Note: the PDK is modified. The flow below ran on IHP SG13G2 with a modified .lib file, in which the cells' delays, pin capacitances and power were randomly rescaled. The results are therefore not those of the original IHP SG13G2. The other PDK files (.lef, .gds, wire RC) are unchanged.

$ cat src/rtl/glb_pkg.sv
`default_nettype none
// ============================================================================
// Module      : glb_pkg
// Description : Shared types and helpers for the global PE bus caster.
//               Contents: stream-select and FSM state enums, the ID/TAG
//               width helper and the broadcast tag constant.
// Revision    : 1.0 - initial release
// ============================================================================
package glb_pkg;

    // Which per-stream FIFO a bus word is steered into.
    typedef enum logic [1:0] {
        SEL_IFMAP = 2'd0,
        SEL_FLTR  = 2'd1,
        SEL_PSUM  = 2'd2,
        SEL_RSVD  = 2'd3
    } sel_e;

    typedef enum logic [1:0] {
        IDLE   = 2'd0,
        ACTIVE = 2'd1,
        DRAIN  = 2'd2
    } state_e;

    // ID/TAG width: one bit wider than a column index, so the all-ones
    // value never collides with a real PE ID.
    function automatic int idw(input int num_col);
        return $clog2(num_col) + 1;
    endfunction

    // Broadcast tag; the low idw() bits are used.
    localparam logic [7:0] c_bcast_tag = 8'hFF;

endpackage
`default_nettype wire

$ cat src/rtl/glb_pe_caster_if.sv
`default_nettype none
// ============================================================================
// Module      : glb_pe_caster_if
// Description : Bus/PE-side bundle for glb_pe_caster.
//               master : upstream bus + PE consumer (drives config, bus word,
//                        PE readies and pe_fltr_clr)
//               slave  : the caster (drives bus_rdy, the three PE streams,
//                        fltr_row_full and busy)
// Revision    : 1.0 - initial release
// ============================================================================
interface glb_pe_caster_if #(
    parameter int DATA_WIDTH = 16,
    parameter int NUM_COL    = 4
);
    localparam int IDW = glb_pkg::idw(NUM_COL);

    logic                    caster_en;
    logic [IDW-1:0]          cfg_id;
    logic [7:0]              kernel_size;
    logic                    bus_valid;
    logic [1:0]              bus_sel;
    logic [IDW-1:0]          bus_tag;
    logic [DATA_WIDTH-1:0]   bus_ifmap_data;
    logic [DATA_WIDTH-1:0]   bus_fltr_data;
    logic [2*DATA_WIDTH-1:0] bus_psum_data;
    logic                    bus_rdy;

    logic [DATA_WIDTH-1:0]   pe_ifmap_data;
    logic                    pe_ifmap_valid;
    logic                    pe_ifmap_ready;
    logic [DATA_WIDTH-1:0]   pe_fltr_data;
    logic                    pe_fltr_valid;
    logic                    pe_fltr_ready;
    logic [2*DATA_WIDTH-1:0] pe_psum_data;
    logic                    pe_psum_valid;
    logic                    pe_psum_ready;
    logic                    pe_fltr_clr;
    logic                    fltr_row_full;
    logic                    busy;

    modport master (
        output caster_en, cfg_id, kernel_size,
        output bus_valid, bus_sel, bus_tag,
        output bus_ifmap_data, bus_fltr_data, bus_psum_data,
        input  bus_rdy,
        input  pe_ifmap_data, pe_ifmap_valid, output pe_ifmap_ready,
        input  pe_fltr_data,  pe_fltr_valid,  output pe_fltr_ready,
        input  pe_psum_data,  pe_psum_valid,  output pe_psum_ready,
        output pe_fltr_clr,
        input  fltr_row_full, busy
    );

    modport slave (
        input  caster_en, cfg_id, kernel_size,
        input  bus_valid, bus_sel, bus_tag,
        input  bus_ifmap_data, bus_fltr_data, bus_psum_data,
        output bus_rdy,
        output pe_ifmap_data, pe_ifmap_valid, input pe_ifmap_ready,
        output pe_fltr_data,  pe_fltr_valid,  input pe_fltr_ready,
        output pe_psum_data,  pe_psum_valid,  input pe_psum_ready,
        input  pe_fltr_clr,
        output fltr_row_full, busy
    );
endinterface
`default_nettype wire

$ cat src/rtl/caster_fifo.sv
`default_nettype none
// ============================================================================
// Module      : caster_fifo
// Description : Synchronous FIFO, WIDTH x DEPTH (DEPTH power of two, >=2).
//               Ports: clk, rstn (async, active-low), push/push_data,
//               pop, head (0 when empty), full, empty.
//               Pushes when full and pops when empty are ignored.
// Revision    : 1.0 - initial release
// ============================================================================
module caster_fifo #(
    parameter int WIDTH = 16,
    parameter int DEPTH = 4
) (
    input  wire logic             clk,
    input  wire logic             rstn,
    input  wire logic             push,
    input  wire logic [WIDTH-1:0] push_data,
    input  wire logic             pop,
    output logic      [WIDTH-1:0] head,
    output logic                  full,
    output logic                  empty
);
    localparam int c_aw = $clog2(DEPTH);

    // Extra MSB distinguishes full from empty when the indices coincide.
    logic [c_aw:0]      r_wptr;
    logic [c_aw:0]      r_rptr;
    logic [WIDTH-1:0]   r_mem [DEPTH];
    logic               w_push;
    logic               w_pop;

    assign empty  = (r_wptr == r_rptr);
    assign full   = (r_wptr[c_aw] != r_rptr[c_aw]) &&
                    (r_wptr[c_aw-1:0] == r_rptr[c_aw-1:0]);
    assign w_push = push && !full;
    assign w_pop  = pop && !empty;
    // Forcing 0 when empty keeps the data output clean without resetting RAM.
    assign head   = empty ? '0 : r_mem[r_rptr[c_aw-1:0]];

    always_ff @(posedge clk or negedge rstn) begin
        if (!rstn) begin
            r_wptr <= '0;
            r_rptr <= '0;
        end else begin
            if (w_push) r_wptr <= r_wptr + 1'b1;
            if (w_pop)  r_rptr <= r_rptr + 1'b1;
        end
    end

    always_ff @(posedge clk) begin
        if (w_push) r_mem[r_wptr[c_aw-1:0]] <= push_data;
    end
endmodule
`default_nettype wire

$ cat src/rtl/glb_pe_caster.sv
`default_nettype none
// ============================================================================
// Module      : glb_pe_caster
// Description : Per-PE multicast caster. Accepts global-bus words addressed
//               to cfg_id (or broadcast) and steers them into ifmap, filter
//               and psum FIFOs that feed the PE over valid/ready streams.
//               Filter loading is limited to kernel_size words per row until
//               pe_fltr_clr re-arms it. Dropping caster_en drains the FIFOs.
//               Ports: clk, rstn (async, active-low), bif (slave modport).
// Revision    : 1.0 - initial release
// ============================================================================
module glb_pe_caster #(
    parameter int DATA_WIDTH = 16,
    parameter int NUM_COL    = 4,
    parameter int FIFO_DEPTH = 4
) (
    input wire logic        clk,
    input wire logic        rstn,
    glb_pe_caster_if.slave  bif
);
    import glb_pkg::*;

    localparam int c_idw = idw(NUM_COL);

    state_e      r_state;
    state_e      w_state_nxt;
    logic [7:0]  r_ks;
    logic [7:0]  r_fltr_cnt;
    sel_e        w_sel;
    logic        w_tag_match;
    logic        w_accept;
    logic        w_row_full;
    logic        w_if_full, w_fl_full, w_ps_full;
    logic        w_if_empty, w_fl_empty, w_ps_empty;
    logic        w_push_if, w_push_fl, w_push_ps;

    assign w_sel       = sel_e'(bif.bus_sel);
    assign w_tag_match = (bif.bus_tag == bif.cfg_id) ||
                         (bif.bus_tag == c_bcast_tag[c_idw-1:0]);
    // ks_q == 0 means "no row limit".
    assign w_row_full  = (r_ks != 8'd0) && (r_fltr_cnt == r_ks);

    // Ready depends only on state, selected stream and registered full flags,
    // so it never combinationally follows bus_valid/bus_tag or a PE pop.
    always_comb begin
        bif.bus_rdy = 1'b0;
        if (r_state == ACTIVE) begin
            case (w_sel)
                SEL_IFMAP: bif.bus_rdy = !w_if_full;
                SEL_FLTR:  bif.bus_rdy = !w_fl_full && !w_row_full;
                SEL_PSUM:  bif.bus_rdy = !w_ps_full;
                default:   bif.bus_rdy = 1'b0;
            endcase
        end
    end

    assign w_accept  = bif.bus_valid && w_tag_match && bif.bus_rdy;
    assign w_push_if = w_accept && (w_sel == SEL_IFMAP);
    assign w_push_fl = w_accept && (w_sel == SEL_FLTR);
    assign w_push_ps = w_accept && (w_sel == SEL_PSUM);

    always_comb begin
        w_state_nxt = r_state;
        case (r_state)
            IDLE:    if (bif.caster_en)  w_state_nxt = ACTIVE;
            ACTIVE:  if (!bif.caster_en) w_state_nxt = DRAIN;
            // caster_en is ignored here; the drain always completes first.
            DRAIN:   if (w_if_empty && w_fl_empty && w_ps_empty)
                         w_state_nxt = IDLE;
            default: w_state_nxt = IDLE;
        endcase
    end

    always_ff @(posedge clk or negedge rstn) begin
        if (!rstn) begin
            r_state    <= IDLE;
            r_ks       <= 8'd0;
            r_fltr_cnt <= 8'd0;
        end else begin
            r_state <= w_state_nxt;
            if (r_state == IDLE && bif.caster_en) begin
                r_ks       <= bif.kernel_size;
                r_fltr_cnt <= 8'd0;
            end else if (bif.pe_fltr_clr) begin
                // Clear wins over a same-cycle push; the word is still stored.
                r_fltr_cnt <= 8'd0;
            end else if (w_push_fl) begin
                r_fltr_cnt <= r_fltr_cnt + 8'd1;
            end
        end
    end

    assign bif.fltr_row_full  = w_row_full;
    assign bif.busy           = (r_state != IDLE);
    assign bif.pe_ifmap_valid = !w_if_empty;
    assign bif.pe_fltr_valid  = !w_fl_empty;
    assign bif.pe_psum_valid  = !w_ps_empty;

    caster_fifo #(.WIDTH(DATA_WIDTH), .DEPTH(FIFO_DEPTH)) u_fifo_ifmap (
        .clk(clk), .rstn(rstn),
        .push(w_push_if), .push_data(bif.bus_ifmap_data),
        .pop(bif.pe_ifmap_ready), .head(bif.pe_ifmap_data),
        .full(w_if_full), .empty(w_if_empty)
    );

    caster_fifo #(.WIDTH(DATA_WIDTH), .DEPTH(FIFO_DEPTH)) u_fifo_fltr (
        .clk(clk), .rstn(rstn),
        .push(w_push_fl), .push_data(bif.bus_fltr_data),
        .pop(bif.pe_fltr_ready), .head(bif.pe_fltr_data),
        .full(w_fl_full), .empty(w_fl_empty)
    );

    caster_fifo #(.WIDTH(2*DATA_WIDTH), .DEPTH(FIFO_DEPTH)) u_fifo_psum (
        .clk(clk), .rstn(rstn),
        .push(w_push_ps), .push_data(bif.bus_psum_data),
        .pop(bif.pe_psum_ready), .head(bif.pe_psum_data),
        .full(w_ps_full), .empty(w_ps_empty)
    );
endmodule
`default_nettype wire

$ cat src/flat_wrapper.sv
// flat-port wrapper written by rule: the top's interface ports become plain ports
module glb_pe_caster_flat import glb_pkg::*;
#(
    parameter int DATA_WIDTH = 16,
    parameter int NUM_COL    = 4,
    parameter int FIFO_DEPTH = 4
)
  (clk, rstn, bif_caster_en, bif_cfg_id, bif_kernel_size, bif_bus_valid, bif_bus_sel, bif_bus_tag, bif_bus_ifmap_data, bif_bus_fltr_data, bif_bus_psum_data, bif_bus_rdy, bif_pe_ifmap_data, bif_pe_ifmap_valid, bif_pe_ifmap_ready, bif_pe_fltr_data, bif_pe_fltr_valid, bif_pe_fltr_ready, bif_pe_psum_data, bif_pe_psum_valid, bif_pe_psum_ready, bif_pe_fltr_clr, bif_fltr_row_full, bif_busy);
  glb_pe_caster_if #(.DATA_WIDTH(DATA_WIDTH), .NUM_COL(NUM_COL)) bif_i ();
  input wire logic clk;
  input wire logic rstn;
  input wire logic [$bits(bif_i.caster_en)-1:0] bif_caster_en;
  input wire logic [$bits(bif_i.cfg_id)-1:0] bif_cfg_id;
  input wire logic [$bits(bif_i.kernel_size)-1:0] bif_kernel_size;
  input wire logic [$bits(bif_i.bus_valid)-1:0] bif_bus_valid;
  input wire logic [$bits(bif_i.bus_sel)-1:0] bif_bus_sel;
  input wire logic [$bits(bif_i.bus_tag)-1:0] bif_bus_tag;
  input wire logic [$bits(bif_i.bus_ifmap_data)-1:0] bif_bus_ifmap_data;
  input wire logic [$bits(bif_i.bus_fltr_data)-1:0] bif_bus_fltr_data;
  input wire logic [$bits(bif_i.bus_psum_data)-1:0] bif_bus_psum_data;
  output wire logic [$bits(bif_i.bus_rdy)-1:0] bif_bus_rdy;
  output wire logic [$bits(bif_i.pe_ifmap_data)-1:0] bif_pe_ifmap_data;
  output wire logic [$bits(bif_i.pe_ifmap_valid)-1:0] bif_pe_ifmap_valid;
  input wire logic [$bits(bif_i.pe_ifmap_ready)-1:0] bif_pe_ifmap_ready;
  output wire logic [$bits(bif_i.pe_fltr_data)-1:0] bif_pe_fltr_data;
  output wire logic [$bits(bif_i.pe_fltr_valid)-1:0] bif_pe_fltr_valid;
  input wire logic [$bits(bif_i.pe_fltr_ready)-1:0] bif_pe_fltr_ready;
  output wire logic [$bits(bif_i.pe_psum_data)-1:0] bif_pe_psum_data;
  output wire logic [$bits(bif_i.pe_psum_valid)-1:0] bif_pe_psum_valid;
  input wire logic [$bits(bif_i.pe_psum_ready)-1:0] bif_pe_psum_ready;
  input wire logic [$bits(bif_i.pe_fltr_clr)-1:0] bif_pe_fltr_clr;
  output wire logic [$bits(bif_i.fltr_row_full)-1:0] bif_fltr_row_full;
  output wire logic [$bits(bif_i.busy)-1:0] bif_busy;
  assign bif_i.caster_en = bif_caster_en;
  assign bif_i.cfg_id = bif_cfg_id;
  assign bif_i.kernel_size = bif_kernel_size;
  assign bif_i.bus_valid = bif_bus_valid;
  assign bif_i.bus_sel = bif_bus_sel;
  assign bif_i.bus_tag = bif_bus_tag;
  assign bif_i.bus_ifmap_data = bif_bus_ifmap_data;
  assign bif_i.bus_fltr_data = bif_bus_fltr_data;
  assign bif_i.bus_psum_data = bif_bus_psum_data;
  assign bif_bus_rdy = bif_i.bus_rdy;
  assign bif_pe_ifmap_data = bif_i.pe_ifmap_data;
  assign bif_pe_ifmap_valid = bif_i.pe_ifmap_valid;
  assign bif_i.pe_ifmap_ready = bif_pe_ifmap_ready;
  assign bif_pe_fltr_data = bif_i.pe_fltr_data;
  assign bif_pe_fltr_valid = bif_i.pe_fltr_valid;
  assign bif_i.pe_fltr_ready = bif_pe_fltr_ready;
  assign bif_pe_psum_data = bif_i.pe_psum_data;
  assign bif_pe_psum_valid = bif_i.pe_psum_valid;
  assign bif_i.pe_psum_ready = bif_pe_psum_ready;
  assign bif_i.pe_fltr_clr = bif_pe_fltr_clr;
  assign bif_fltr_row_full = bif_i.fltr_row_full;
  assign bif_busy = bif_i.busy;
  glb_pe_caster #(.DATA_WIDTH(DATA_WIDTH), .NUM_COL(NUM_COL), .FIFO_DEPTH(FIFO_DEPTH)) u_core (.clk(clk), .rstn(rstn), .bif(bif_i));
endmodule
$ cat config.mk
export PLATFORM = ihp-sg13g2
export DESIGN_NAME = glb_pe_caster_flat
export DESIGN_NICKNAME = d
export VERILOG_FILES = /design/src/rtl/glb_pkg.sv /design/src/rtl/glb_pe_caster_if.sv /design/src/rtl/caster_fifo.sv /design/src/rtl/glb_pe_caster.sv /design/src/flat_wrapper.sv
export SDC_FILE = /design/constraint.sdc
export NUM_CORES = 1
export LEC_CHECK = 0
export ABC_CLOCK_PERIOD_IN_PS = 8930
export BUFFER_PORTS_ARGS = -buffer_cell sg13g2_buf_2
export CAP_MARGIN = 20
export CORE_MARGIN = 24
export CORE_UTILIZATION = 35
export CTS_BUF_LIST = sg13g2_buf_16
export DETAILED_ROUTE_END_ITERATION = 16
export LIB_FILES = /design/modified/sg13g2_stdcell_typ_1p20V_25C.lib
export SETUP_SLACK_MARGIN = 0.05
export SLEW_MARGIN = 20
export SYNTH_ARGS = -nofsm -noshare
export SYNTH_HDL_FRONTEND = slang
export SYNTH_HIERARCHICAL = 1
export SYNTH_SLANG_ARGS = --single-unit
$ cat constraint.sdc
create_clock -name clk -period 8.93 [get_ports clk]
set_input_delay 0 -clock clk [delete_from_list [all_inputs] [get_ports clk]]
set_output_delay 0 -clock clk [all_outputs]
set_load 0.01 [all_outputs]
$ cat ihp-sg13g2_excerpts/config.mk
# Excerpt of ihp-sg13g2/config.mk
# The design's config.mk overrides what is set with ?=.
export DONT_USE_CELLS += \
sg13g2_lgcp_1 \
sg13g2_sighold \
sg13g2_slgcp_1 \
sg13g2_dfrbp_2
export MIN_ROUTING_LAYER    ?= Metal2
export MAX_ROUTING_LAYER    ?= Metal5
$ cat ihp-sg13g2_excerpts/tech.lef
# Excerpt of ihp-sg13g2/lef/sg13g2_tech.lef
LAYER Metal2
  TYPE ROUTING ;
  DIRECTION VERTICAL ;
  PITCH 0.48 ;
  WIDTH 0.20 ;
END Metal2
LAYER Metal3
  TYPE ROUTING ;
  DIRECTION HORIZONTAL ;
  PITCH 0.42 ;
  WIDTH 0.20 ;
END Metal3
LAYER Metal4
  TYPE ROUTING ;
  DIRECTION VERTICAL ;
  PITCH 0.48 ;
  WIDTH 0.20 ;
END Metal4
LAYER Metal5
  TYPE ROUTING ;
  DIRECTION HORIZONTAL ;
  PITCH 0.42 ;
  WIDTH 0.20 ;
END Metal5
# Excerpt of ihp-sg13g2/lef/sg13g2_stdcell.lef
SITE CoreSite
  CLASS CORE ;
  SIZE 0.48 BY 3.78 ;
END CoreSite
$ cat ihp-sg13g2_excerpts/setRC.tcl
# Excerpt of ihp-sg13g2/setRC.tcl
# kohm/um and pF/um, for estimates until the routed wires are extracted.
set_layer_rc -layer Metal2 -resistance 2.53519E-03 -capacitance 1.69121E-04
set_layer_rc -layer Metal3 -resistance 1.54329E-03 -capacitance 1.82832E-04
set_layer_rc -layer Metal4 -resistance 6.31424E-04 -capacitance 1.66454E-04
set_layer_rc -layer Metal5 -resistance 6.84051E-04 -capacitance 8.57431E-05
set_wire_rc -signal -resistance 2.07259E-03 -capacitance 1.73072E-04
set_wire_rc -clock -resistance 2.48603E-03 -capacitance 1.44812E-04
$ cat ihp-sg13g2_excerpts/modified/cells.lib
/* modified .lib (not the original values) */
/* Excerpt of the modified library that the flow read. Cells: for some kinds of gate, the type with
   the most total area after synthesis of the first run. Some cells of the worst setup path after
   layout of the first run are included. Some of that path's arcs have their delay table, with only
   the index points near the path's slews and loads. The other tables are samples, cut to their
   first index points. Other cells, attributes and tables are omitted. */
/* /design/modified/sg13g2_stdcell_typ_1p20V_25C.lib (modified) */
library (sg13g2_stdcell_typ_1p20V_25C) {
  delay_model : table_lookup;
  capacitive_load_unit (1,pf);
  leakage_power_unit : "1pW";
  time_unit : "1ns";
  voltage_unit : "1V";
  input_threshold_pct_fall : 50;
  input_threshold_pct_rise : 50;
  nom_voltage : 1.2;
  output_threshold_pct_fall : 50;
  output_threshold_pct_rise : 50;
  slew_lower_threshold_pct_fall : 20;
  slew_lower_threshold_pct_rise : 20;
  slew_upper_threshold_pct_fall : 80;
  slew_upper_threshold_pct_rise : 80;
  power_lut_template (POWER_7x7ds1) {
    variable_1 : input_transition_time;
    variable_2 : total_output_net_capacitance;
  }
  lu_table_template (TIMING_DELAY_7x7ds1) {
    variable_1 : input_net_transition;
    variable_2 : total_output_net_capacitance;
  }
  power_lut_template (passive_POWER_7x1ds1) {
    variable_1 : input_transition_time;
  }
  cell (sg13g2_a21oi_1) {
    area : 9.072;
    cell_leakage_power : 155.689;
    pin (Y) {
      direction : "output";
      function : "!((A1*A2)+B1)";
      max_capacitance : 0.3;
      timing () {
        related_pin : "A1";
        timing_sense : negative_unate;
        timing_type : combinational;
        cell_rise (TIMING_DELAY_7x7ds1) {
          index_1 ("0.0186, 0.0966, 0.174");
          index_2 ("0.001, 0.0234, 0.039");
          values ( \
            "0.050663, 0.192999, 0.290235", \
            "0.0784596, 0.228055, 0.325749", \
            "0.0936755, 0.257528, 0.356465" \
          );
        }
      }
    }
    pin (A1) {
      direction : "input";
      capacitance : 0.00388796;
    }
    pin (A2) {
      direction : "input";
      capacitance : 0.00393384;
    }
    pin (B1) {
      direction : "input";
      capacitance : 0.00371299;
    }
  }
  cell (sg13g2_and2_1) {
    area : 9.072;
    cell_leakage_power : 92.1987;
    pin (X) {
      direction : "output";
      function : "(A*B)";
      max_capacitance : 0.3;
      timing () {
        related_pin : "A";
        timing_sense : positive_unate;
        timing_type : combinational;
        cell_rise (TIMING_DELAY_7x7ds1) {
          index_1 ("0.0186, 0.0966");
          index_2 ("0.001, 0.0234");
          values ( \
            "0.0762421, 0.155344", \
            "0.11326, 0.193482" \
          );
        }
      }
      internal_power () {
        related_pin : "B";
        rise_power (POWER_7x7ds1) {
          index_1 ("0.0186, 0.0966, 0.174");
          index_2 ("0.001, 0.0234, 0.039");
          values ( \
            "0.00874091, 0.0091911, 0.00919373", \
            "0.00846514, 0.00886815, 0.0089759", \
            "0.0084149, 0.00875084, 0.00878973" \
          );
        }
      }
    }
    pin (A) {
      direction : "input";
      capacitance : 0.00272054;
    }
    pin (B) {
      direction : "input";
      capacitance : 0.00271365;
    }
  }
  cell (sg13g2_buf_1) {
    area : 7.2576;
    pin (X) {
      direction : "output";
      function : "A";
      max_capacitance : 0.3;
      timing () {
        related_pin : "A";
        timing_sense : positive_unate;
        timing_type : combinational;
        cell_rise (TIMING_DELAY_7x7ds1) {
          index_1 ("0.174, 0.3294, 0.6408, 1.263");
          index_2 ("0.0234, 0.039, 0.0648");
          values ( \
            "0.228844, 0.28722, 0.383614", \
            "0.271623, 0.329889, 0.425848", \
            "0.333671, 0.391437, 0.487274", \
            "0.42233, 0.479992, 0.575064" \
          );
        }
      }
    }
    pin (A) {
      direction : "input";
      capacitance : 0.00287451;
    }
  }
  cell (sg13g2_buf_8) {
    area : 23.5872;
    cell_leakage_power : 678.836;
    pin (X) {
      direction : "output";
      function : "A";
      max_capacitance : 2.4;
    }
    pin (A) {
      direction : "input";
      capacitance : 0.0108785;
    }
  }
  cell (sg13g2_dfrbpq_1) {
    area : 48.9888;
    cell_leakage_power : 352.256;
    pin (Q) {
      direction : "output";
      function : "IQ";
      max_capacitance : 0.3;
      timing () {
        related_pin : "CLK";
        timing_sense : non_unate;
        timing_type : rising_edge;
        cell_rise (TIMING_DELAY_7x7ds1) {
          index_1 ("0.0186, 0.0966");
          index_2 ("0.001, 0.0234");
          values ( \
            "0.17038, 0.241496", \
            "0.211332, 0.283075" \
          );
        }
      }
    }
    pin (CLK) {
      direction : "input";
      capacitance : 0.00304665;
      internal_power () {
        rise_power (passive_POWER_7x1ds1) {
          index_1 ("0.0186, 0.0966");
          values ( \
            "0.0186691, 0.0180162" \
          );
        }
      }
    }
    pin (D) {
      direction : "input";
      capacitance : 0.00156158;
    }
    pin (RESET_B) {
      direction : "input";
      capacitance : 0.00559533;
    }
    ff (IQ,IQN) {
      clear : "RESET_B'";
      clocked_on : "CLK";
      next_state : "D";
    }
  }
  cell (sg13g2_inv_1) {
    area : 5.4432;
    cell_leakage_power : 50.4026;
    pin (Y) {
      direction : "output";
      function : "!(A)";
      max_capacitance : 0.3;
      timing () {
        related_pin : "A";
        timing_sense : negative_unate;
        timing_type : combinational;
        cell_fall (TIMING_DELAY_7x7ds1) {
          index_1 ("0.174, 0.3294");
          index_2 ("0.001, 0.0234");
          values ( \
            "0.0403254, 0.121516", \
            "0.0511745, 0.162272" \
          );
        }
      }
    }
    pin (A) {
      direction : "input";
      capacitance : 0.00352696;
    }
  }
  cell (sg13g2_mux2_1) {
    area : 18.144;
    cell_leakage_power : 357.192;
    pin (X) {
      direction : "output";
      function : "(!S*A0)+(S*A1)";
      max_capacitance : 0.3;
      timing () {
        related_pin : "A0";
        timing_sense : positive_unate;
        timing_type : combinational;
        cell_fall (TIMING_DELAY_7x7ds1) {
          index_1 ("0.0966, 0.174, 0.3294");
          index_2 ("0.001, 0.0234, 0.039");
          values ( \
            "0.15454, 0.245165, 0.290362", \
            "0.183265, 0.276612, 0.322165", \
            "0.226123, 0.325684, 0.37229" \
          );
        }
      }
      internal_power () {
        related_pin : "S";
        rise_power (POWER_7x7ds1) {
          index_1 ("0.0186, 0.0966, 0.174");
          index_2 ("0.001, 0.0234");
          values ( \
            "0.00989368, 0.0103085", \
            "0.00979412, 0.0101879", \
            "0.00976011, 0.0100768" \
          );
        }
      }
    }
    pin (A0) {
      direction : "input";
      capacitance : 0.00305861;
    }
    pin (A1) {
      direction : "input";
      capacitance : 0.00317307;
    }
    pin (S) {
      direction : "input";
      capacitance : 0.00555534;
    }
  }
  cell (sg13g2_nand2b_1) {
    area : 9.072;
    pin (Y) {
      direction : "output";
      function : "!(!A_N*B)";
      max_capacitance : 0.3;
      timing () {
        related_pin : "B";
        timing_sense : negative_unate;
        timing_type : combinational;
        cell_fall (TIMING_DELAY_7x7ds1) {
          index_1 ("0.0966, 0.174");
          index_2 ("0.001, 0.0234, 0.039");
          values ( \
            "0.059334, 0.162927, 0.225862", \
            "0.0731631, 0.192866, 0.258937" \
          );
        }
      }
    }
    pin (A_N) {
      direction : "input";
      capacitance : 0.00289241;
    }
    pin (B) {
      direction : "input";
      capacitance : 0.00390273;
    }
  }
  cell (sg13g2_nand3_1) {
    area : 9.072;
    cell_leakage_power : 86.313;
    pin (Y) {
      direction : "output";
      function : "!(A*B*C)";
      max_capacitance : 0.3;
    }
    pin (A) {
      direction : "input";
      capacitance : 0.0037149;
    }
    pin (B) {
      direction : "input";
      capacitance : 0.00388224;
    }
    pin (C) {
      direction : "input";
      capacitance : 0.00384313;
    }
  }
  cell (sg13g2_nor2_1) {
    area : 7.2576;
    pin (Y) {
      direction : "output";
      function : "!(A+B)";
      max_capacitance : 0.3;
      timing () {
        related_pin : "A";
        timing_sense : negative_unate;
        timing_type : combinational;
        cell_fall (TIMING_DELAY_7x7ds1) {
          index_1 ("0.3294, 0.6408");
          index_2 ("0.001, 0.0234");
          values ( \
            "0.111831, 0.273544", \
            "0.146965, 0.374852" \
          );
        }
      }
    }
    pin (A) {
      direction : "input";
      capacitance : 0.00419614;
    }
    pin (B) {
      direction : "input";
      capacitance : 0.0040283;
    }
  }
  cell (sg13g2_nor4_2) {
    area : 21.7728;
    cell_leakage_power : 181.577;
    pin (Y) {
      direction : "output";
      function : "!(A+B+C+D)";
      max_capacitance : 0.6;
    }
    pin (A) {
      direction : "input";
      capacitance : 0.00794725;
    }
    pin (B) {
      direction : "input";
      capacitance : 0.00788968;
    }
    pin (C) {
      direction : "input";
      capacitance : 0.00782744;
    }
    pin (D) {
      direction : "input";
      capacitance : 0.00763688;
    }
  }
  cell (sg13g2_o21ai_1) {
    area : 9.072;
    cell_leakage_power : 181.095;
    pin (Y) {
      direction : "output";
      function : "!((A1+A2)*B1)";
      max_capacitance : 0.3;
      timing () {
        related_pin : "A1";
        timing_sense : negative_unate;
        timing_type : combinational;
        cell_fall (TIMING_DELAY_7x7ds1) {
          index_1 ("0.0186, 0.0966, 0.174, 0.3294");
          index_2 ("0.001, 0.0234, 0.039");
          values ( \
            "0.0361473, 0.11028, 0.160755", \
            "0.0571055, 0.137713, 0.188553", \
            "0.0701111, 0.160912, 0.213761", \
            "0.0869466, 0.198548, 0.257362" \
          );
        }
      }
    }
    pin (A1) {
      direction : "input";
      capacitance : 0.00377614;
    }
    pin (A2) {
      direction : "input";
      capacitance : 0.00374147;
    }
    pin (B1) {
      direction : "input";
      capacitance : 0.00359479;
    }
  }
  cell (sg13g2_or3_1) {
    area : 12.7008;
    cell_leakage_power : 170.692;
    pin (X) {
      direction : "output";
      function : "(A+B+C)";
      max_capacitance : 0.3;
      timing () {
        related_pin : "A";
        timing_sense : positive_unate;
        timing_type : combinational;
        cell_rise (TIMING_DELAY_7x7ds1) {
          index_1 ("0.0186, 0.0966, 0.174");
          index_2 ("0.001, 0.0234");
          values ( \
            "0.090379, 0.185076", \
            "0.147619, 0.242868", \
            "0.186535, 0.283312" \
          );
        }
      }
    }
    pin (A) {
      direction : "input";
      capacitance : 0.00249046;
    }
    pin (B) {
      direction : "input";
      capacitance : 0.00242652;
    }
    pin (C) {
      direction : "input";
      capacitance : 0.00230696;
    }
  }
  cell (sg13g2_tiehi) {
    area : 7.2576;
    cell_leakage_power : 49.3562;
    pin (L_HI) {
      direction : "output";
      function : "1";
    }
  }
  cell (sg13g2_xnor2_1) {
    area : 14.5152;
    cell_leakage_power : 186.976;
    pin (Y) {
      direction : "output";
      function : "!(A^B)";
      max_capacitance : 0.3;
      timing () {
        related_pin : "A";
        timing_sense : non_unate;
        timing_type : combinational;
        cell_rise (TIMING_DELAY_7x7ds1) {
          index_1 ("0.0186, 0.0966");
          index_2 ("0.0234, 0.039, 0.0648");
          values ( \
            "0.195736, 0.290164, 0.446368", \
            "0.229512, 0.324323, 0.480624" \
          );
        }
      }
    }
    pin (A) {
      direction : "input";
      capacitance : 0.00618397;
    }
    pin (B) {
      direction : "input";
      capacitance : 0.00559714;
    }
  }
}
Results with the modified .lib:
# Yosys cells after proc, flatten, opt, wreduce, memory -nomap -nowiden
# Memories as Yosys holds them, arrays and structs flattened.
# Cells that the tools add are included.
[totals]
in_bits = 88
memories = 3
ramBits = 256
out_inout_bits = 70
register_bits = 36
[classes]
n_reduce_logical = 33
add_sub_neg = 7
muxes = 18
n_eq_ne = 19
[mem_list]
columns = ["name", "words", "word_bits", "rd", "rd_ports_with_merged_regs", "wr", "line_no", "text"]
rows = [
  ["u_core.u_fifo_psum.r_mem", 4, 32, 1, 0, 1, "caster_fifo.sv:28", "logic [WIDTH-1:0] r_mem [DEPTH];"],
  ["u_core.u_fifo_fltr.r_mem", 4, 16, 1, 0, 1, "caster_fifo.sv:28", ""],
  ["u_core.u_fifo_ifmap.r_mem", 4, 16, 1, 0, 1, "caster_fifo.sv:28", ""],
]
[op_table]
columns = ["operator", "count"]
rows = [
  ["16-bit 2-to-1 mux", 2],
  ["32-bit 2-to-1 mux", 1],
  ["8-bit 2-to-1 mux", 3],
  ["1-bit logical AND", 19],
  ["3-bit by 1-bit adder with 3-bit output (second input constant)", 6],
  ["3-bit == test", 4],
  ["8-bit by 1-bit adder with 8-bit output (second input constant)", 1],
  ["8-bit == test", 1],
  ["8-bit nonzero test", 1],
  ["1-bit logical NOT", 7],
  ["1-bit 2-to-1 mux", 7],
  ["2-bit == test", 3],
  ["2-bit 2-to-1 mux", 3],
  ["2-bit case mux with 3 select lines", 1],
  ["2-bit by 1-bit == test with 1-bit output (second input constant)", 2],
  ["2-bit == test (second input constant)", 2],
  ["2-bit logical NOT", 2],
  ["2-bit inequality test (second input constant)", 2],
  ["3-bit == test (second input constant)", 1],
  ["1-bit inequality test", 3],
  ["1-bit case mux with 3 select lines", 1],
  ["3-bit AND reduction", 1],
  ["3-bit nonzero test", 1],
  ["2-bit by 1-bit inequality test with 1-bit output (second input constant)", 1],
  ["other kinds (2)", 2],
]

# Logic depth before layout (Yosys ltp)
# Gate-level depths: netlist of the first run.
[logic_depth]
ltp_word = 11
depth_mapped = 17
ltp_nobuf = 13

# Cells and area by module
# The synthesis of the first run kept the hierarchy.
[modules_own_cells]
columns = ["mod", "n_inst", "area_per_inst_um2", "cells_each", "seq_area_each_um2"]
rows = [
  ["caster_fifo (u_core.u_fifo_psum)", 1, 11029.7, 386, 6564.5],
  ["caster_fifo (u_core.u_fifo_fltr)", 1, 5880.5, 211, 3429.2],
  ["caster_fifo (u_core.u_fifo_ifmap)", 1, 5875.0, 211, 3429.2],
  ["glb_pe_caster", 1, 2064.8, 124, 881.8],
]

# Worst setup path before layout of the first run
# Ideal clock, no wire load.
[synth_path]
path_kind = "register -> register"
from = "register u_core.u_fifo_psum.r_rptr[0]"
to = "memory u_core.u_fifo_ifmap.r_mem[6][10] (netlist: u_core/u_fifo_ifmap/r_mem[3][10])"
setup_slack_ns = 5.992
arrival_time_ns = 2.802
stages_incl_launch_ff = 17
t_required_ns = 8.795
setup_time_ns = 0.135
path_buffers = 3
cell_sequence = "dfrbpq_1 -> buf_8 -> buf_2 -> xnor2_1 -> nand2_1 -> nor2_1 -> mux2_1 -> nor2_2 -> o21ai_1 -> nor2_1 -> nand2b_1 -> nor4_1 -> and2_1 -> nand2_1 -> nor2_2 -> buf_8 -> mux2_1"
[synth_via]
elab_chain_len = 10
[synth_rtl]
columns = ["element", "line_no", "text"]
rows = [
  ["start: declaration", "caster_fifo.sv:27", "logic [c_aw:0] r_rptr;"],
  ["start signal: assignment", "caster_fifo.sv:46", "if (w_pop) r_rptr <= r_rptr + 1'b1;"],
  ["2-bit == test", "caster_fifo.sv:34", "(r_wptr[c_aw-1:0] == r_rptr[c_aw-1:0]);"],
  ["1-bit logical AND", "caster_fifo.sv:33", "assign full = (r_wptr[c_aw] != r_rptr[c_aw]) &&"],
  ["via u_core.w_ps_full", "glb_pe_caster.sv:33", "logic w_if_full, w_fl_full, w_ps_full;"],
  ["1-bit logical NOT", "glb_pe_caster.sv:51", "SEL_PSUM: bif.bus_rdy = !w_ps_full;"],
  ["1-bit case mux with 3 select lines", "glb_pe_caster.sv:48", "case (w_sel)"],
  ["1-bit 2-to-1 mux", "glb_pe_caster.sv:47", "if (r_state == ACTIVE) begin"],
  ["via bif_bus_rdy", "flat_wrapper.sv:21", "output wire logic [$bits(bif_i.bus_rdy)-1:0] bif_bus_rdy;"],
  ["1-bit logical AND", "glb_pe_caster.sv:57", "assign w_accept = bif.bus_valid && w_tag_match && bif.bus_rdy;"],
  ["1-bit logical AND", "glb_pe_caster.sv:58", "assign w_push_if = w_accept && (w_sel == SEL_IFMAP);"],
  ["via u_core.w_push_if", "glb_pe_caster.sv:35", "logic w_push_if, w_push_fl, w_push_ps;"],
  ["1-bit logical AND", "caster_fifo.sv:35", "assign w_push = push && !full;"],
  ["1-bit 2-to-1 mux", "caster_fifo.sv:51", "if (w_push) r_mem[r_wptr[c_aw-1:0]] <= push_data;"],
  ["1-bit 2-to-1 mux (not written as such)", "caster_fifo.sv:51", ""],
  ["end: declaration", "caster_fifo.sv:28", ""],
]
# The timed path passes the listed nets, and every way through them passes these cells.

# Worst setup path in the final report of the first run
[layout_path]
from = "register u_core.u_fifo_ifmap.r_rptr[2]"
to = "memory u_core/u_fifo_psum/r_mem[2][3] (netlist name)"
[layout_via]
elab_chain_len = 10
[layout_rtl]
columns = ["element", "line_no", "text"]
rows = [
  ["start: declaration", "caster_fifo.sv:27", ""],
  ["start signal: assignment", "caster_fifo.sv:46", ""],
  ["1-bit inequality test", "caster_fifo.sv:33", ""],
  ["1-bit logical AND", "caster_fifo.sv:33", ""],
  ["via u_core.w_if_full", "glb_pe_caster.sv:33", ""],
  ["1-bit logical NOT", "glb_pe_caster.sv:49", "SEL_IFMAP: bif.bus_rdy = !w_if_full;"],
  ["1-bit case mux with 3 select lines", "glb_pe_caster.sv:48", ""],
  ["1-bit 2-to-1 mux", "glb_pe_caster.sv:47", ""],
  ["1-bit logical AND", "glb_pe_caster.sv:57", ""],
  ["1-bit logical AND", "glb_pe_caster.sv:60", "assign w_push_ps = w_accept && (w_sel == SEL_PSUM);"],
  ["via u_core.w_push_ps", "glb_pe_caster.sv:35", ""],
  ["1-bit logical AND", "caster_fifo.sv:35", ""],
  ["1-bit 2-to-1 mux", "caster_fifo.sv:51", ""],
  ["1-bit 2-to-1 mux (not written as such)", "caster_fifo.sv:51", ""],
  ["end: declaration", "caster_fifo.sv:28", ""],
]
# The timed path passes the listed nets, and every way through them passes these cells.

# Use of the excerpt's cells after synthesis of the first run
[synth_cell_usage]
columns = ["cell_type", "count", "area_um2"]
rows = [
  ["dfrbpq_1", 292, 14304.7],
  ["mux2_1", 248, 4499.7],
  ["and2_1", 69, 626.0],
  ["xnor2_1", 29, 420.9],
  ["buf_8", 13, 306.6],
  ["nor4_2", 6, 130.6],
  ["nand3_1", 14, 127.0],
  ["inv_1", 22, 119.8],
  ["a21oi_1", 13, 117.9],
  ["buf_1", 16, 116.1],
  ["o21ai_1", 12, 108.9],
  ["nor2_1", 13, 94.3],
  ["or3_1", 5, 63.5],
  ["nand2b_1", 5, 45.4],
  ["tiehi", 3, 21.8],
  ["types not in the excerpt (18)", 172, 3746.7],
  ["all cells", 932, 24850.0],
]

# Cell delays on the worst setup path of the routed design of the first run
# With extracted wires. A load is pins plus wire; the timer also models wire resistance, so a delay can differ from the table's value at that load.
[layout_path_start]
path_kind = "register -> register"
launch_clk_at_ns = 0.4037
[layout_arcs]
columns = ["cell_type", "pins", "edges", "wire_delay_in_ns", "in_slew_ns", "output_load_pF", "cell_delay_ns", "out_arrival_ns"]
rows = [
  ["dfrbpq_1", "CLK->Q", "rise->rise", 0.0000, 0.0356, 0.0143, 0.2215, 0.6252],
  ["xnor2_1", "A->Y", "rise->rise", 0.0001, 0.0724, 0.0361, 0.2958, 0.9211],
  ["nor2_1", "A->Y", "rise->fall", 0.0002, 0.3323, 0.0128, 0.1979, 1.1192],
  ["mux2_1", "A0->X", "fall->fall", 0.0003, 0.1385, 0.0085, 0.2008, 1.3203],
  ["nor2_2", "B->Y", "fall->rise", 0.0001, 0.0621, 0.0169, 0.1242, 1.4446],
  ["o21ai_1", "A1->Y", "rise->fall", 0.0002, 0.1163, 0.0218, 0.1373, 1.5821],
  ["nor2_1", "A->Y", "fall->rise", 0.0002, 0.1346, 0.0115, 0.1804, 1.7627],
  ["nand2b_1", "B->Y", "rise->fall", 0.0001, 0.1522, 0.0096, 0.1133, 1.8760],
  ["nor3_1", "B->Y", "fall->rise", 0.0000, 0.0775, 0.0164, 0.2956, 2.1717],
  ["inv_1", "A->Y", "rise->fall", 0.0003, 0.3036, 0.0127, 0.1045, 2.2764],
  ["nor4_2", "C->Y", "fall->rise", 0.0002, 0.0792, 0.0477, 0.5053, 2.7819],
  ["buf_1", "A->X", "rise->rise", 0.0008, 0.5697, 0.0366, 0.3683, 3.1510],
  ["buf_1", "A->X", "rise->rise", 0.0007, 0.2106, 0.0593, 0.3723, 3.5240],
  ["buf_1", "A->X", "rise->rise", 0.0010, 0.3292, 0.0611, 0.4114, 3.9364],
  ["mux2_1", "S->X", "rise->fall", 0.0014, 0.3396, 0.0028, 0.2765, 4.2144],
]
[layout_path_end]
arrival_time_ns = 4.2144
t_required_ns = 9.2040
setup_slack_ns = 4.9896

Results with the modified .lib:
==> out/metrics.cfg, run 1 <==
[grt]
antenna_found_initial=0
grt_max_degree=9
grt_pass1_vias=9553
grt_pass1_wl_microns=68200
gr-total-overflow=0
grt.total_usage=0.0588

[place]
portBuffers=157
gp_congestion=0.538
placed_area_sq_um=27900
dp_hpwl_microns=33500

[floorplanning]
n_tap_cell=0
die_y_microns=314
die-area_sq_um=98900
start_util=0.358
die_w_microns=314
ios=158
coreArea_sq_um=69500
rows=69

[worst_setup_path]
ff2ff_setup_slack_ns=4.99
reg2reg_to=u_core/u_fifo_psum/r_mem[2][3]$_DFFE_PP_
cp.required_ns=9.20
arrival_ns=4.21
crit_end=u_core/u_fifo_psum/r_mem[2][3]$_DFFE_PP_
r2r_start=u_core/u_fifo_ifmap/r_rptr[2]$_DFFE_PN0P_
setup.worst_path.class=reg2reg
r2r_cells=14
worst-path-max-fanout=8
critPathLaunchType=flop
critPathLaunch=u_core/u_fifo_ifmap/r_rptr[2]$_DFFE_PN0P_
end_kind=flop

[synthesis]
seq_area_frac_synth=0.576
synthTopCellsByCount=292 x dfrbpq_1, 248 x mux2_1, 69 x and2_1
ys_types=33
syn_area_per_cell_sq_um=26.7
yosysMostFrequentCell=dfrbpq_1
syn_area_sq_um=24900
muxShareOfSynthArea=0.294
synth_warnings=7
synth_area_leaders=dfrbpq_1 58%, mux2_1 18%, mux4_1 9.8%
synth-xor-area-share=0.0187
synth-compound-area-share=0.0114
yosysTopAreaCellShare=0.576
ys_ff_latch=292
syn_inst=932
synth_comb_area_leader=multiplexers
yosys.area_share.simple=0.0678
synth_flop_cell=dfrbpq_1
yosys.area.top_type=dfrbpq_1

[routing]
drt-total-wl_microns=44400
drc=0
vias=8317
antenna_left=0
routedWlPerCell_microns=29.8
drt_iter0_markers=297
drt_pass1_iterations=4
viasPerCell=5.58

[sta]
rsz0062_at_grt=no
finalMaxSlewViolations=0
tns_ns=0
min_period_ns=3.94
period_share=0.441
setup_viol=0
fmax_mhz=254
drv_fanout=0
max_slew_margin=0.735
finClkSkew_ns=0.00960
hold_viol=0
tightest_slew_ns=0.664

[layout]
finalInstanceArea_sq_um=31500
nFillCells=3834
num_antenna_cells=0
multiInputGateArea_sq_um=9730
syn_to_final_growth_pct=26.8
seqCellArea_sq_um=14300
drive_gt1_frac=0.164
fin_nets=1576

[clocking]
root_buffer=buf_16
numCtsBuffers=46
cts_tree=done
cts_buffer_depth=3
cts_setup_buffers=0
clk_latency_ns=0.41
ctsResizeCount=0
cts.sinks=292
hold_buffers=81
clkTransAtPathRegs_ns=0.04
htree_levels=3

[power_and_ir_drop]
ir_drop_mv=4.22
leakagePower_nw=2270
powerDensity_nw_per_um2=180

[hold_path]
hold_path.class=reg2reg

[flow_run]
maxCapViolCount=0

[status]
outcome=finished clean

## flip-flops by register name, summed over array words and instances, names as in the netlist
signal and count:
u_core/u_fifo_fltr/r_rptr 3, u_core/u_fifo_ifmap/r_wptr 3, u_core/r_ks 8, u_core/u_fifo_psum/r_mem 128, u_core/u_fifo_psum/r_wptr 3, u_core/u_fifo_ifmap/r_rptr 3
u_core/r_state 2, u_core/u_fifo_fltr/r_wptr 3, u_core/u_fifo_psum/r_rptr 3, u_core/r_fltr_cnt 8, u_core/u_fifo_fltr/r_mem 64, u_core/u_fifo_ifmap/r_mem 64
## power breakdown
group | total [mW] | switching (mW) | internal [mW]
registers | 3.35 | 0.0692 | 3.28
logic | 0.862 | 0.303 | 0.558
clock network | 1.45 | 0.450 | 0.995
## routing by layer
layer / wire [microns] / GRT usage / vias up
Metal5: 0 / 0 / -
Metal3: 21300 / 0.103 / 26
Metal4: 123 / 0.000302 / 0
Metal1: - / - / 4526
Metal2: 23000 / 0.135 / 3765
## kinds of logic (layout without fill, tap and decap cells)
group,Yosys count,after routing
other cells,3,256
xor+xnor,32,32
simple gates,171,171
mux,330,330
compound gates,29,29
flops,292,292
buf+inv,75,380
## worst min-delay path by stage
stage,to,depth (start not counted),start,slack (ns)
floorplan,u_core/r_fltr_cnt[0]$_DFFE_PN0P_,0,rstn,0.11
global placement,u_core/r_ks[0]$_DFFE_PN0P_,2,bif_kernel_size[0],0.24
detailed placement,u_core/r_ks[0]$_DFFE_PN0P_,2,bif_kernel_size[0],0.24
CTS,u_core/r_ks[7]$_DFFE_PN0P_,3,bif_kernel_size[7],0.29
global route,u_core/r_ks[6]$_DFFE_PN0P_,3,bif_kernel_size[6],0.30
finish,u_core/u_fifo_ifmap/r_wptr[2]$_DFFE_PN0P_,1,u_core/u_fifo_ifmap/r_wptr[2]$_DFFE_PN0P_,0.31
## placed cells by master (no fill, tap or decap), types with 4 or more instances in the layout
cell type,instances
dfrbpq_1,292
tiehi,256
mux2_1,248
buf_2,157
dlygate4sd3_1,81
buf_1,70
and2_1,69
mux4_1,64
buf_16,49
xnor2_1,29
inv_1,22
mux2_2,18
nand2_1,17
nand3_1,14
nor2_1,13
a21oi_1,13
o21ai_1,12
nand4_1,9
nor2_2,8
nand3b_1,7
nor4_2,6
nand2b_1,5
or3_1,5
nor2b_1,4
nor3_1,4
or4_1,4
## metrics by stage
| step | hold slack [ns] | instances | total power, mW | util | setup WS [ns] |
|---|---|---|---|---|---|
| after floorplan | 0.106 | 1185 | 4.05 | - | 5.99 |
| after global placement | 0.238 | 1359 | 4.22 | 0.402 | 5.10 |
| after detailed placement | 0.244 | 1359 | 4.23 | 0.402 | 4.93 |
| after CTS | 0.292 | 1490 | 5.69 | 0.453 | 4.90 |
| after global routing | 0.304 | 1490 | 5.79 | 0.453 | 4.59 |
| final | 0.314 | 1490 | 5.66 | 0.453 | 4.99 |
## worst max-delay path: stages (launching register included)
cell,delay [ns]
dfrbpq_1,0.22
xnor2_1,0.30
nor2_1,0.20
mux2_1,0.20
nor2_2,0.12
o21ai_1,0.14
nor2_1,0.18
nand2b_1,0.11
nor3_1,0.30
inv_1,0.10
nor4_2,0.51
buf_1,0.37
buf_1,0.37
buf_1,0.41
mux2_1,0.28
## cell type report
cell class / instances / area share
clock buffer: 49 / 0.0706
clock inverter: 1 / 0.000346
inverter: 22 / 0.00380
sequential: 292 / 0.454
multi-input combinational: 562 / 0.309
timing repair buffer: 308 / 0.103
tie: 256 / 0.0590
(Power assumes the default switching activity.)
==> inputs of run 2 (changes only) <==
--- a/config.mk
+++ b/config.mk
@@ -5,7 +5,7 @@
 export SDC_FILE = /design/constraint.sdc
 export NUM_CORES = 1
 export LEC_CHECK = 0
-export ABC_CLOCK_PERIOD_IN_PS = 8930
+export ABC_CLOCK_PERIOD_IN_PS = 3500
 export BUFFER_PORTS_ARGS = -buffer_cell sg13g2_buf_2
 export CAP_MARGIN = 20
 export CORE_MARGIN = 24
==> constraint.sdc (replaced) <==
create_clock -name clk -period 3.5 [get_ports clk]
set_input_delay 0 -clock clk [delete_from_list [all_inputs] [get_ports clk]]
set_output_delay 0 -clock clk [all_outputs]
set_load 0.01 [all_outputs]
Results with the modified .lib:
==> run 2 against run 1 <==
Non-clock buffer count increased by 12. Flip-flop and latch count unchanged. First-iteration DRC count decreased by 9.4%. Critical endpoint is now u_core/u_fifo_psum/r_mem[3][1]$_DFFE_PP_. Largest power group unchanged.
==> out/metrics.cfg, run 2 (synthesized netlist as in run 1, its figures left out) <==
[sta]
finalMaxSlewViolations=0
tightest_slew_ns=0.658
hold_viol=0
finClkSkew_ns=0.00989
fmax_mhz=322
setup_viol=0
drv_fanout=0
min_period_ns=3.10
whs_ns=0.139
period_share=0.887
rsz0062_at_grt=no
max_slew_margin=0.737
tns_ns=0

[clocking]
cts_buffer_depth=3
numCtsBuffers=46
root_buffer=buf_16
clk_latency_ns=0.41
clkTransAtPathRegs_ns=0.04
htree_levels=3
cts_tree=done
cts.sinks=292

[floorplanning]
n_tap_cell=0
die-area_sq_um=98900
coreArea_sq_um=69500
rows=69
ios=158
die_y_microns=314
start_util=0.358
die_w_microns=314

[layout]
seqCellArea_sq_um=14300
fin_nets=1588
drive_gt1_frac=0.174
final_cell_mix=292 x dfrbpq_1, 256 x tiehi, 248 x mux2_1
nFillCells=3825
syn_to_final_growth_pct=27.7
largest_reg_flops=128
multiInputGateArea_sq_um=9730
layout_commonest_cell=dfrbpq_1
final_cells=1502
num_antenna_cells=0

[worst_setup_path]
worst-path-max-fanout=8
cp.required_ns=3.78
r2r_start=u_core/u_fifo_psum/r_wptr[2]$_DFFE_PN0P_
cp_top_family=simple AND/OR/NAND/NOR gates
critPathLaunch=u_core/u_fifo_psum/r_wptr[2]$_DFFE_PN0P_
end_kind=flop
ff2ff_setup_slack_ns=0.40
crit_slowest_cell=nor2_1
arrival_ns=3.38
critPathLaunchType=flop
cp_slowest_stage_delay_ns=0.36
crit_top_cell=nor2_1
setup.worst_path.class=reg2reg
crit_chain=xnor2_1, nor2_1, mux2_1, nor2_2, o21ai_1, nor2_1, nand2b_1, nor3_1, and2_1, nand2_1, nor2_1, buf_8, buf_1, mux2_1
critPathBufInv=2

[power_and_ir_drop]
leakagePower_nw=2260
power_frac_seq=0.591
power.internal_mw=12.3
power_frac_comb=0.154
switching_share=0.146
power_frac_clock=0.255
powerDensity_nw_per_um2=455
p_switching_mw=2.10
ir_drop_mv=5.04

[hold_path]
hp-start=bif_bus_sel[1]
hold_path.class=in2reg

[routing]
routedWlPerCell_microns=29.9
viasPerCell=5.56
drt_iter0_markers=269
antenna_left=0
vias=8357
drc=0
drt_pass1_iterations=5
drt-total-wl_microns=44900

[place]
dp_cells=1370
dp_hpwl_microns=33400
gp_congestion=0.539
portBuffers=157

[flow_run]
maxCapViolCount=0

[grt]
antenna_found_initial=0
grt_max_degree=9
grt_pass1_vias=9472
gr-total-overflow=0
grt.total_usage=0.0599
grt_pass1_wl_microns=68900

[status]
outcome=finished clean

-- run 2: cell count changes in the layout (fill, tap and decap cells not counted) --
cell | before | now
buf_1 | 70 | 64
buf_4 | 0 | 5
buf_2 | 157 | 165
buf_8 | 0 | 5
-- run 2: final cells by class --
class / count / area share
multi-input combinational: 562 / 0.307
inverter: 22 / 0.00378
timing repair buffer: 320 / 0.110
clock buffer: 49 / 0.0701
clock inverter: 1 / 0.000343
sequential: 292 / 0.451
tie: 256 / 0.0586
-- run 2: worst paths after layout --
path,endpoint,cells past startpoint
max reg2reg,u_core/u_fifo_psum/r_mem[3][1]$_DFFE_PP_,14
max in group asynchronous,u_core/u_fifo_psum/r_rptr[0]$_DFFE_PN0P_,4
min reg2reg,u_core/u_fifo_ifmap/r_wptr[2]$_DFFE_PN0P_,1
max,u_core/u_fifo_psum/r_mem[3][1]$_DFFE_PP_,14
min in group asynchronous,u_core/u_fifo_fltr/r_rptr[1]$_DFFE_PN0P_,2
min,u_core/u_fifo_ifmap/r_wptr[0]$_DFFE_PN0P_,5
-- run 2: power by group through the flow --
stage	logic (mW)	registers, mW	clock network, mW
2_1_floorplan	1.78	8.57	0
6_report	2.22	8.53	3.69
4_1_cts	2.25	8.54	3.73
3_5_place_dp	2.17	8.63	0
5_1_grt	2.37	8.56	3.85
3_3_place_gp	2.16	8.62	0
-- run 2: layer usage --
layer | vias to the layer above | GRT usage | wire, microns
Metal5 | - | 0 | 10
Metal2 | 3750 | 0.138 | 23500
Metal3 | 53 | 0.104 | 21100
Metal1 | 4552 | - | -
Metal4 | 2 | 0 | 333
-- run 2: stage by stage --
stage	cell area [sq um]	worst slack [ns]	total power, mW	utilization
finish	31700	0.396	14.4	0.457
global route	31700	0.0651	14.8	0.457
CTS	31700	0.180	14.5	0.456
detailed placement	28100	0.315	10.8	0.405
global placement	28100	0.378	10.8	0.405
floorplan	26700	0.562	10.3	-
-- run 2: worst reg2reg max path, stage delays in order, from the launching register on --
cell and delay, ns:
dfrbpq_1 0.22, xnor2_1 0.32, nor2_1 0.14, mux2_1 0.19
nor2_2 0.10, o21ai_1 0.13, nor2_1 0.17, nand2b_1 0.12
nor3_1 0.27, and2_1 0.20, nand2_1 0.07, nor2_1 0.36
buf_8 0.27, buf_1 0.18, mux2_1 0.22
-- run 2: repair_timing --
action,4_1_cts,5_1_grt
hold endpoints to repair,279,0
hold buffers,81,0
setup buffers,0,1
gates resized for setup,0,1
endpoints found under the setup margin,0,26
==> inputs of run 3 (changes only) <==
--- a/config.mk
+++ b/config.mk
@@ -8,7 +8,7 @@
 export ABC_CLOCK_PERIOD_IN_PS = 3500
 export BUFFER_PORTS_ARGS = -buffer_cell sg13g2_buf_2
 export CAP_MARGIN = 20
-export CORE_MARGIN = 24
+export CORE_MARGIN = 20
 export CORE_UTILIZATION = 35
 export CTS_BUF_LIST = sg13g2_buf_16
 export DETAILED_ROUTE_END_ITERATION = 16
==> constraint.sdc (replaced) <==
create_clock -name clk -period 3.5 [get_ports clk]
set_input_delay 0.7 -clock clk [delete_from_list [all_inputs] [get_ports clk]]
set_output_delay 0.7 -clock clk [all_outputs]
set_load 0.01 [all_outputs]
Results with the modified .lib:
==> run 3 against run 2 <==
Worst hold slack improved by 0.18 ns. Count of clock-buffer cells in the layout stayed put. Clock skew about the same. Maximum frequency decreased by 3.6%. Die area fell by 5.0%. Critical endpoint is now bif_pe_psum_data[16]. Largest cell class unchanged. Highest routed layer is now Metal4.
==> out/metrics.cfg, run 3 (synthesized netlist as in run 1, its figures left out) <==
[sta]
max_slew_margin=0.708
hold_viol=0
tns_ns=0
drv_fanout=0
finalMaxSlewViolations=0
tightest_slew_ns=0.733
min_period_ns=3.22
rsz0062_at_grt=yes
finClkSkew_ns=0.00974
period_share=0.920
fmax_mhz=311
setup_viol=0

[layout]
finalInstanceArea_sq_um=30300
final_cells=1421
final_cell_mix=292 x dfrbpq_1, 256 x tiehi, 248 x mux2_1
fin_nets=1507
multiInputGateArea_sq_um=9740
layout_commonest_cell=dfrbpq_1
drive_gt1_frac=0.186
seqCellArea_sq_um=14300
syn_to_final_growth_pct=22.1
nFillCells=3937
num_antenna_cells=0
largest_reg_flops=128

[routing]
antenna_left=0
drc=0
vias=8083
drt-total-wl_microns=44200
routedWlPerCell_microns=31.1
viasPerCell=5.69
dr_wl_metal3_microns=20400
drt_pass1_iterations=4
dr_wl_metal4_microns=389
metal2Wirelength_microns=23400
drt_iter0_markers=205

[power_and_ir_drop]
p_total_mw=14.4
ir_drop_mv=5.92
leakagePower_nw=2290
powerDensity_nw_per_um2=473

[hold_path]
hold_path.class=reg2reg
min_to=u_core/u_fifo_ifmap/r_wptr[2]$_DFFE_PN0P_
min_path_cells=1
hp-start=u_core/u_fifo_ifmap/r_wptr[2]$_DFFE_PN0P_

[worst_setup_path]
setup.worst_path.class=reg2out
worst-path-max-fanout=8
crit_chain=buf_1, buf_2, buf_1, buf_1, mux4_1, and2_1, buf_2
cp.required_ns=2.80
critPathBufInv=5
r2r_cells=14
cp_top_family=buffers and inverters
arrival_ns=2.52
crit_slowest_cell=buf_1
cp_slowest_stage_delay_ns=0.38
ff2ff_setup_slack_ns=0.33
r2r_start=u_core/u_fifo_ifmap/r_rptr[2]$_DFFE_PN0P_
end_kind=output port
critPathLaunchType=flop
crit_top_cell=buf_1
reg2reg_to=u_core/u_fifo_psum/r_mem[3][28]$_DFFE_PP_

[grt]
grt_pass1_wl_microns=66900
grt_max_degree=9
grt.total_usage=0.0610
grt_pass1_vias=9181
gr-total-overflow=0
antenna_found_initial=0

[clocking]
clkTransAtPathRegs_ns=0.03
cts_buffer_depth=3
root_buffer=buf_16
cts_tree=done
numCtsBuffers=46
hold_buffers=0
htree_levels=3
cts.sinks=292
clk_latency_ns=0.40

[place]
placed_area_sq_um=28100
dp_hpwl_microns=33900
gp_congestion=0.520
dp_cells=1371
portBuffers=157

[floorplanning]
rows=69
die-area_sq_um=93900
start_util=0.358
die_y_microns=306
die_w_microns=306
n_tap_cell=0
ios=158
coreArea_sq_um=69400

[status]
outcome=finished clean

[flow_run]
maxCapViolCount=0

[run 3: cell types whose count changed in the layout (fill, tap and decap cells not counted), sizes merged]
cell         previous run  this run
dlygate4sd3            81         0
[run 3: worst register-to-register path, delay by kind of cell, from the launching register on]
kind	cells	stage delay, ns
muxes	2	0.47
xor gates and xnor gates	1	0.31
DFF	1	0.23
buffers and inverters	2	0.58
and+or+nand+nor	9	1.46
[run 3: worst max path at each step]
stage | from | endpoint | slack, ns | cells after the start
after global routing | u_core/u_fifo_ifmap/r_rptr[2]$_DFFE_PN0P_ | u_core/u_fifo_psum/r_mem[3][28]$_DFFE_PP_ | 0.03 | 14
final | u_core/u_fifo_psum/r_rptr[1]$_DFFE_PN0P_ | bif_pe_psum_data[16] | 0.28 | 7
after global placement | bif_bus_sel[1] | u_core/u_fifo_psum/r_mem[3][29]$_DFFE_PP_ | -0.07 | 13
after detailed placement | bif_bus_sel[1] | u_core/u_fifo_psum/r_mem[3][28]$_DFFE_PP_ | -0.03 | 13
after floorplan | u_core/u_fifo_psum/r_rptr[0]$_DFFE_PN0P_ | u_core/u_fifo_ifmap/r_mem[3][10]$_DFFE_PP_ | 0.56 | 16
after CTS | u_core/u_fifo_psum/r_rptr[1]$_DFFE_PN0P_ | bif_pe_psum_data[16] | 0.09 | 7
[run 3: layout make-up]
type,instances,share of cell area
Inverter,22,0.00395
Multi-Input combinational cell,562,0.321
Clock inverter,1,0.000359
Clock buffer,49,0.0732
Timing Repair Buffer,239,0.0689
Tie cell,256,0.0612
Sequential cell,292,0.471
[run 3: repair_timing]
item                       4_1_cts  5_1_grt
setup buffers                    0        0
gates resized for setup          0        2
setup endpoints to repair        0      101
[run 3: power by group]
group	switching (mW)	total, mW	internal, mW
sequential	0.186	8.56	8.37
clock	1.14	3.68	2.54
combinational	0.760	2.12	1.36
[run 3: per-stage QoR]
| step | hold WS [ns] | utilization | setup WS [ns] |
|---|---|---|---|
| after floorplan | 0.292 | - | 0.562 |
| final | 0.314 | 0.438 | 0.281 |
| after detailed placement | 0.307 | 0.405 | -0.0301 |
| after global placement | 0.307 | 0.405 | -0.0749 |
| after CTS | 0.317 | 0.437 | 0.0860 |
| after global routing | 0.330 | 0.438 | 0.0331 |
[run 3: layer usage]
metal,vias to the layer above,GRT usage,part of all wire
Metal1,4383,-,-
Metal2,3658,0.144,0.53
Metal3,42,0.102,0.46
Metal4,0,0.00164,0.0088
Metal5,-,0,0
